## config.mk

```make
export PLATFORM = asap7
export DESIGN_NAME = id_stage_pipe
export DESIGN_NICKNAME = d
export VERILOG_FILES = /design/src/rtl/id_stage_pipe.sv
export SDC_FILE = /design/constraint.sdc
export NUM_CORES = 2
export LEC_CHECK = 0
export BUFFER_PORTS_ARGS = -buffer_cell BUFx2_ASAP7_75t_R
export CAP_MARGIN = 5
export CORE_MARGIN = 1
export CORE_UTILIZATION = 62
export CORNER = BC
export CTS_CLUSTER_SIZE = 10
export DETAILED_ROUTE_END_ITERATION = 6
export PLACE_DENSITY_LB_ADDON = 0.1
export SLEW_MARGIN = 20
export SYNTH_ARGS = -nofsm -noshare
export SYNTH_HDL_FRONTEND = slang
export SYNTH_SLANG_ARGS = --single-unit
```

## constraint.sdc

```tcl
# times in ps, capacitances in fF
create_clock -name clk -period 540 [get_ports clk]
set_input_delay 27 -clock clk [delete_from_list [all_inputs] [get_ports clk]]
set_output_delay 27 -clock clk [all_outputs]
set_load 5 [all_outputs]
```

## src/rtl/id_stage_pipe.sv

```systemverilog
// id_stage_pipe: decode stage combining the register file, the instruction
// decoder and the ID/EX pipeline register.
//
// Ports:
//   clk, rst              clock; synchronous active-high reset
//   if_valid/if_instr/if_pc   instruction arriving from the IF/ID register
//   wb_en/wb_dest/wb_data     write-back port (bypassed to same-cycle reads)
//   ex_mem_read/ex_dest       load currently in EXE (load-use hazard source)
//   ex_stall                  EXE cannot accept; ID/EX holds its contents
//   ex_flush                  squash the instruction in ID (taken branch)
//   stall_out                 combinational; IF must hold PC and IF/ID
//   id_*                      registered ID/EX outputs, one cycle after IF
module id_stage_pipe #(
  parameter int DATA_W   = 32,
  parameter int PC_W     = 32,
  parameter int NUM_REGS = 32,
  parameter bit ZERO_R0  = 1'b1
) (
  input  logic              clk,
  input  logic              rst,
  input  logic              if_valid,
  input  logic [31:0]       if_instr,
  input  logic [PC_W-1:0]   if_pc,
  input  logic              wb_en,
  input  logic [4:0]        wb_dest,
  input  logic [DATA_W-1:0] wb_data,
  input  logic              ex_mem_read,
  input  logic [4:0]        ex_dest,
  input  logic              ex_stall,
  input  logic              ex_flush,
  output logic              stall_out,
  output logic              id_valid,
  output logic              id_illegal,
  output logic              id_wb_en,
  output logic [1:0]        id_mem_sig,
  output logic [1:0]        id_br_type,
  output logic [3:0]        id_exe_cmd,
  output logic [DATA_W-1:0] id_val1,
  output logic [DATA_W-1:0] id_val2,
  output logic [DATA_W-1:0] id_st_data,
  output logic [PC_W-1:0]   id_pc,
  output logic [4:0]        id_dest
);

  typedef struct packed {
    logic       wb;
    logic [1:0] mem;     // {rd, wr}
    logic [1:0] br;
    logic [3:0] cmd;
    logic       imm;
    logic       legal;
    logic       uses_rs;
    logic       uses_rt;
  } ctrl_t;

  // Register-register ALU op: writes back, reads both sources.
  function automatic ctrl_t alu_r(input logic [3:0] cmd);
    ctrl_t c;
    c         = '0;
    c.wb      = 1'b1;
    c.cmd     = cmd;
    c.legal   = 1'b1;
    c.uses_rs = 1'b1;
    c.uses_rt = 1'b1;
    return c;
  endfunction

  logic [5:0]  op;
  logic [4:0]  rs, rt, rd;
  logic [15:0] imm;
  assign op  = if_instr[31:26];
  assign rs  = if_instr[25:21];
  assign rt  = if_instr[20:16];
  assign rd  = if_instr[15:11];
  assign imm = if_instr[15:0];

  // ---------------- decoder ----------------
  ctrl_t ctrl;
  // NOTE: every always_comb output gets a default first so no path infers a latch.
  always_comb begin
    ctrl = '0;
    unique case (op)
      6'b000000: ctrl.legal = 1'b1;                       // NOP
      6'b000001: ctrl = alu_r(4'b0000);                   // ADD
      6'b000011: ctrl = alu_r(4'b0010);                   // SUB
      6'b000101: ctrl = alu_r(4'b0100);                   // AND
      6'b000110: ctrl = alu_r(4'b0101);                   // OR
      6'b000111: ctrl = alu_r(4'b0110);                   // NOR
      6'b001000: ctrl = alu_r(4'b0111);                   // XOR
      6'b001001,
      6'b001010: ctrl = alu_r(4'b1000);                   // SLA / SLL
      6'b001011: ctrl = alu_r(4'b1001);                   // SRA
      6'b001100: ctrl = alu_r(4'b1010);                   // SRL
      6'b100000, 6'b100001: begin                         // ADDI / SUBI
        ctrl.wb = 1'b1; ctrl.cmd = op[0] ? 4'b0010 : 4'b0000;
        ctrl.imm = 1'b1; ctrl.legal = 1'b1; ctrl.uses_rs = 1'b1;
      end
      6'b100100: begin                                    // LD
        ctrl.wb = 1'b1; ctrl.mem = 2'b10; ctrl.imm = 1'b1;
        ctrl.legal = 1'b1; ctrl.uses_rs = 1'b1;
      end
      6'b100101: begin                                    // ST
        ctrl.mem = 2'b01; ctrl.imm = 1'b1; ctrl.legal = 1'b1;
        ctrl.uses_rs = 1'b1; ctrl.uses_rt = 1'b1;
      end
      6'b101000: begin                                    // BEZ
        ctrl.br = 2'b01; ctrl.imm = 1'b1; ctrl.legal = 1'b1; ctrl.uses_rs = 1'b1;
      end
      6'b101001: begin                                    // BNE
        ctrl.br = 2'b10; ctrl.imm = 1'b1; ctrl.legal = 1'b1;
        ctrl.uses_rs = 1'b1; ctrl.uses_rt = 1'b1;
      end
      6'b101010: begin                                    // JMP
        ctrl.br = 2'b11; ctrl.imm = 1'b1; ctrl.legal = 1'b1;
      end
      default: ctrl = '0;                                 // illegal: NOP controls
    endcase
  end

  // ---------------- register file ----------------
  logic [DATA_W-1:0] regs [NUM_REGS];
  logic              wr_ok;
  logic [DATA_W-1:0] rs_val, rt_val;

  assign wr_ok = wb_en && (int'(wb_dest) < NUM_REGS) && !(ZERO_R0 && wb_dest == 5'd0);

  // NOTE: the register file is reset like ordinary flops because the decode
  // stage must read zeros after reset; this rules out a RAM macro here.
  always_ff @(posedge clk) begin
    if (rst) begin
      for (int i = 0; i < NUM_REGS; i++) regs[i] <= '0;
    end else if (wr_ok) begin
      regs[wb_dest] <= wb_data;
    end
  end

  // Reads are combinational; a same-cycle write to the same register is
  // forwarded so the instruction in ID never sees a stale value.
  always_comb begin
    rs_val = '0;
    rt_val = '0;
    if (int'(rs) < NUM_REGS && !(ZERO_R0 && rs == 5'd0))
      rs_val = (wb_en && wb_dest == rs) ? wb_data : regs[rs];
    if (int'(rt) < NUM_REGS && !(ZERO_R0 && rt == 5'd0))
      rt_val = (wb_en && wb_dest == rt) ? wb_data : regs[rt];
  end

  // ---------------- hazard / stall ----------------
  logic hazard;
  assign hazard = if_valid && ex_mem_read && (ex_dest != 5'd0) &&
                  ((ctrl.uses_rs && rs == ex_dest) || (ctrl.uses_rt && rt == ex_dest));
  assign stall_out = hazard || ex_stall;

  logic [DATA_W-1:0] imm_ext;
  assign imm_ext = {{(DATA_W-16){imm[15]}}, imm};

  // ---------------- ID/EX register ----------------
  // NOTE: sequential state uses non-blocking assignments so every flop samples
  // pre-edge values regardless of statement order.
  always_ff @(posedge clk) begin
    if (rst || ex_flush || (!ex_stall && (hazard || !if_valid))) begin
      id_valid   <= 1'b0;
      id_illegal <= 1'b0;
      id_wb_en   <= 1'b0;
      id_mem_sig <= '0;
      id_br_type <= '0;
      id_exe_cmd <= '0;
      id_val1    <= '0;
      id_val2    <= '0;
      id_st_data <= '0;
      id_pc      <= '0;
      id_dest    <= '0;
    end else if (!ex_stall) begin
      id_valid   <= 1'b1;
      id_illegal <= !ctrl.legal;
      id_wb_en   <= ctrl.wb;
      id_mem_sig <= ctrl.mem;
      id_br_type <= ctrl.br;
      id_exe_cmd <= ctrl.cmd;
      id_val1    <= rs_val;
      id_val2    <= ctrl.imm ? imm_ext : rt_val;
      id_st_data <= rt_val;
      id_pc      <= if_pc;
      id_dest    <= ctrl.imm ? rt : rd;
    end
  end

endmodule
```

---- Yosys cells after proc, flatten, opt, wreduce, memory -nomap -nowiden ----
Memory sizes are Yosys's and may differ from the RTL's.
Cells that the tools add are included.
storage, ports and cells
  memories ................................ 1
  output and inout port bits .............. 145
  flip-flop bits (word level) ............. 144
  bits of input ports ..................... 113
  bits in writable memories ............... 1024
  word-level logic and storage cells ...... 87
cells by class
  reduce and logical (&&, ||, !) cells .... 31
  muxes and demuxes ....................... 23
  equal/unequal tests ..................... 21
memories
  name  words  width  rd ports  clocked after memory_dff  wr ports  line  text
  regs  32     32     2         0                         32        121   logic [DATA_W-1:0] regs [NUM_REGS];
operators by type and width
  kind                                                              count
  32-bit two-way mux                                                6
  6-bit == test (second input constant)                             7
  4-bit one-hot mux with 9 select lines                             1
  32-bit OR reduction                                               1
  6-bit by 4-bit == test with 1-bit output (second input constant)  5
  5-bit == test                                                     4
  6-bit by 3-bit == test with 1-bit output (second input constant)  3
  18-bit OR reduction                                               1
  16-bit OR reduction                                               1
  5-bit logical NOT                                                 3
  13-bit OR reduction                                               1
  12-bit OR reduction                                               1
  1-bit two-way mux                                                 11
  5-bit two-way mux                                                 2
  1-bit logical AND                                                 9
  7-bit OR reduction                                                1
  6-bit by 1-bit == test with 1-bit output (second input constant)  1
  6-bit by 2-bit == test with 1-bit output (second input constant)  1
  6-bit logical NOT                                                 1
  2-bit one-hot mux with 3 select lines                             1
  1-bit logical OR                                                  5
  5-bit nonzero test                                                1
  1-bit logical NOT                                                 4
  2-bit one-hot mux with 2 select lines                             1
  other kinds (2)                                                   3

---- Logic depth before layout (Yosys ltp) ----
  depth after elaboration ................. 9
  gate-level depth with buffers ........... 12
  depth with buffers taken out ............ 7

---- Worst setup path before layout ----
No wires, ideal clock.
  path type ............................... input port to flip-flop
  from .................................... input wb_dest[3]
  to ...................................... register id_val1[14]
  library setup time ...................... 15.2 ps
  stages on the path ...................... 10
  required time ........................... 524.8 ps
  path buffers ............................ 4
  path slack .............................. 308.5 ps
  arrival ................................. 216.3 ps
  path through ............................ BUFx2 -> INVx1 -> AO22x1 -> AO21x1 -> OR3x1 -> BUFx3 -> BUFx4f -> BUFx2 -> OAI21x1 -> OA211x2
between the ends
  cells in the longest elaborated chain, start to end .. 4
ends and longest elaborated chain
  item                  line  text
  start, declared       25    input logic [4:0] wb_dest,
  5-bit == test         143   rs_val = (wb_en && wb_dest == rs) ? wb_data : regs[rs];
  1-bit logical AND     143
  32-bit two-way mux    143
  32-bit two-way mux    142   if (int'(rs) < NUM_REGS && !(ZERO_R0 && rs == 5'd0))
  end signal, assigned  180   id_val1 <= rs_val;
  end, declared         38    output logic [DATA_W-1:0] id_val1,
No other way between the ends.
A chain may end at the register's enable or synchronous reset.

==> results by group <==
Run status
  • Outcome: finished clean

Floorplan
  • Core ar.: between 1500 and 2000 sq um
  • Number of top-level pins: about 260
  • Die Y-Extent: approximately 42 um
  • Starting Density: about 62%
  • Row cnt: ~150
  • Die W: 41.84 um
  • Die Outline Area: approximately 1800 sq um

Yosys
  • Biggest area consumer among synthesized cells: DFFHQNx1
  • Async SR Flop Fraction: 0%
  • Post-synth top area share: 33.66%
  • Synth Flop Type: DFFHQNx1
  • Yosys warnings: 1
  • Mapped Cells: about 8000
  • Most frequent cell after synthesis: OA21x2
  • Post-synth net total: slightly above 8000
  • #FFs+latches synth: ~1100
  • Count of different cell masters after synthesis: 43
  • Top post-synthesis cells by area: DFFHQNx1 34%, OA21x2 12%, OA211x2 11%
  • Mapped cell area: about 980 sq um
  • Post-Syn Area per Cell: about 0.12 sq um
  • Synth cell count leaders: 1169 x OA21x2, 1136 x DFFHQNx1, 892 x OA211x2
  • Seq/Total Area, Yosys: 33.66%

Clock tree
  • Clock buffer count from CTS: 131
  • Clk slew on worst S/H paths: between 8 and 9 ps
  • Post_cts resized: 0
  • CTS Root Cell: BUFx8
  • TritonCTS clock tree: done
  • Postcts setup bufs: 0
  • Clk sink count: 1136
  • H-tree Lvls: 4
  • Cts hold-fix bufs: 361
  • Worst skew pair latency: around 94 ps
  • Clk buf depth: 3

Routing
  • Antenna viol nets, final: 0
  • Via count: approximately 82000
  • DR WL/cell: 3.742 um
  • Routed wl M4: 6020 um
  • DR DRC count: 0
  • M2 Routed Length: between 9000 and 10000 um
  • Vias per inst: 9.807
  • Initial DRC count: between 2000 and 2500
  • First-pass detailed-route iteration total: 6
  • Routed WL: roughly 31000 um
  • M3 wire len: 14730 um

Final layout
  • Layout cell share with drive strength beyond 1: 41.32%
  • Final non-filler cell total: 8374
  • Antenna Cells: 0
  • Area growth from synthesis to layout: 5.023%
  • Total Nets Final: 8111

GRT
  • Total track usage: 20.54%
  • Grt total ovfl: 0
  • Largest net degree at the start of global routing: about 160
  • Number of global-route vias before repair: about 68000
  • First-pass GRT wire length: ~44000 um

Power and ir drop
  • Max VDD drop: between 5 and 6 mV
  • Logic pwr share: 14.7%
  • NetSw: between 2 and 2.5 mW
  • Clk pwr share: between 40 and 50%
  • Static leakage: a little over 700 nW
  • Int Pwr: roughly 6.1 mW
  • Power Density: 7930 nW/um^2
  • Sequential power share: just over 40%
  • Sw Share: between 20% and 30%

Setup path
  • Startpoint type of the worst setup path: input pin
  • Worst EP arrival: around 450 ps
  • WS Path Type: input pin to flop
  • Worst-path fanout max: 94
  • Crit path capture type: flop
  • WP data required: around 620 ps

STA
  • Worst Tran Pin Value: 273.8 ps
  • Slew HR: 14.45%
  • Fin. Hold Viols: 0
  • FMAX: 2.705 GHz
  • # setup viols final: 0
  • Fin Setup TNS: 0 ps
  • Worst Clk Skew: 10.97 ps
  • Max Slew Vio Count: 0
  • Unrepaired setup endpoints after global routing: no
  • Final min period: approximately 370 ps
  • Fraction of the cycle the final worst path needs: between 60% and 70%

Placement
  • Port bufs: roughly 260
  • Detail Placement HPWL: between 15000 and 20000 um
  • Placed cell count: just under 8000
  • RD Place Congestion: ~0.61

Hold path
  • Hold Crit Class: input pin to flop

Job
  • Max Cap Viol: 0
==> stage by stage <==
step	util (%)	area, sq um	setup slack, ps	power (mW)	hold WS [ps]
CTS	65.39	1033	210.0	8.132	0.04443
detailed placement	60.92	962.3	118.2	4.491	43.35
global route	65.43	1034	179.8	8.289	3.581
floorplan	-	984.2	308.5	4.319	30.58
global placement	60.88	961.7	111.9	4.485	44.21
finish	65.43	1034	170.4	8.196	10.34
==> power groups by stage <==
stage	Clock, mW	Sequential [mW]	Combinational (mW)
global placement	0	3.39	1.09
finish	3.67	3.32	1.21
global route	3.75	3.31	1.22
CTS	3.65	3.32	1.16
floorplan	0	3.39	0.932
detailed placement	0	3.39	1.10
==> registers in the layout (all words and copies together), names as in the netlist <==
register	count
id_pc	32
id_st_data	32
id_br_type	2
id_wb_en	1
id_val1	32
id_valid	1
id_dest	5
id_illegal	1
id_mem_sig	2
regs	992
id_exe_cmd	4
id_val2	32
==> area by class of cell <==
cell class,instances,area (sq um)
clock buffers,136,43.48
clock inverters,5,0.8894
fillers,8069,546.0
inverters,739,32.57
multi-input cells,5216,551.6
flip-flops and latches,1136,331.3
well taps,368,10.73
repair buffers,774,63.07
==> cell usage in the layout, fill, tap and decap left out, drive strengths merged, types with 7 or more instances in the layout <==
cell,count
XOR2,7
NAND2,877
OR2,106
AND4,59
OA33,38
NOR2,58
AOI211,54
OR4,77
INV,743
AO22,20
OA21,1169
OR3,215
AND2,91
AO21,339
OAI21,816
BUF,910
OA22,10
AO221,55
AOI21,18
AO32,206
OA31,17
OA211,892
DFFHQN,1136
AND3,63
AO31,10
==> per-layer routing <==
| metal | global-route usage (%) | vias up | share of wire, % |
|---|---|---|---|
| M3 | 41.19 | 8431 | 47 |
| M4 | 9.575 | 857 | 19 |
| M5 | 3.954 | 23 | 3.0 |
| M7 | 0 | - | 0 |
| M6 | 0.06692 | 0 | 0.11 |
| M1 | - | 28224 | - |
| M2 | 45.71 | 44592 | 31 |
==> cells by family after synthesis <==
kind of cell	share of synthesized area (%)
AOI/OAI and AO/OA	41.54
buffers and inverters	10.41
and+or+nand+nor	14.20
DFF	33.66
xor gates and xnor gates	0.1793
adders and majority gates	0.01333
==> critical path: stages <==
cell and delay (ps):
BUFx2 11, BUFx2 12, BUFx2 12, BUFx8 20, INVx3 23, AND3x4 57
AND3x1 64, NAND2x2 58, BUFx3 47, OAI21x1 18, OA21x2 17, BUFx2 14
==> worst paths after layout <==
check / start / endpoint / slack, ps / depth (start not counted)
hold reg to reg: regs[7][26] / regs[7][26] / 46 / 2
hold / removal: wb_data[18] / regs[25][18] / 10 / 3
setup / recovery: rst / regs[12][3] / 170 / 12
setup reg to reg: regs[23][8] / id_val2[8] / 307 / 8
(Power assumes the default switching activity.)
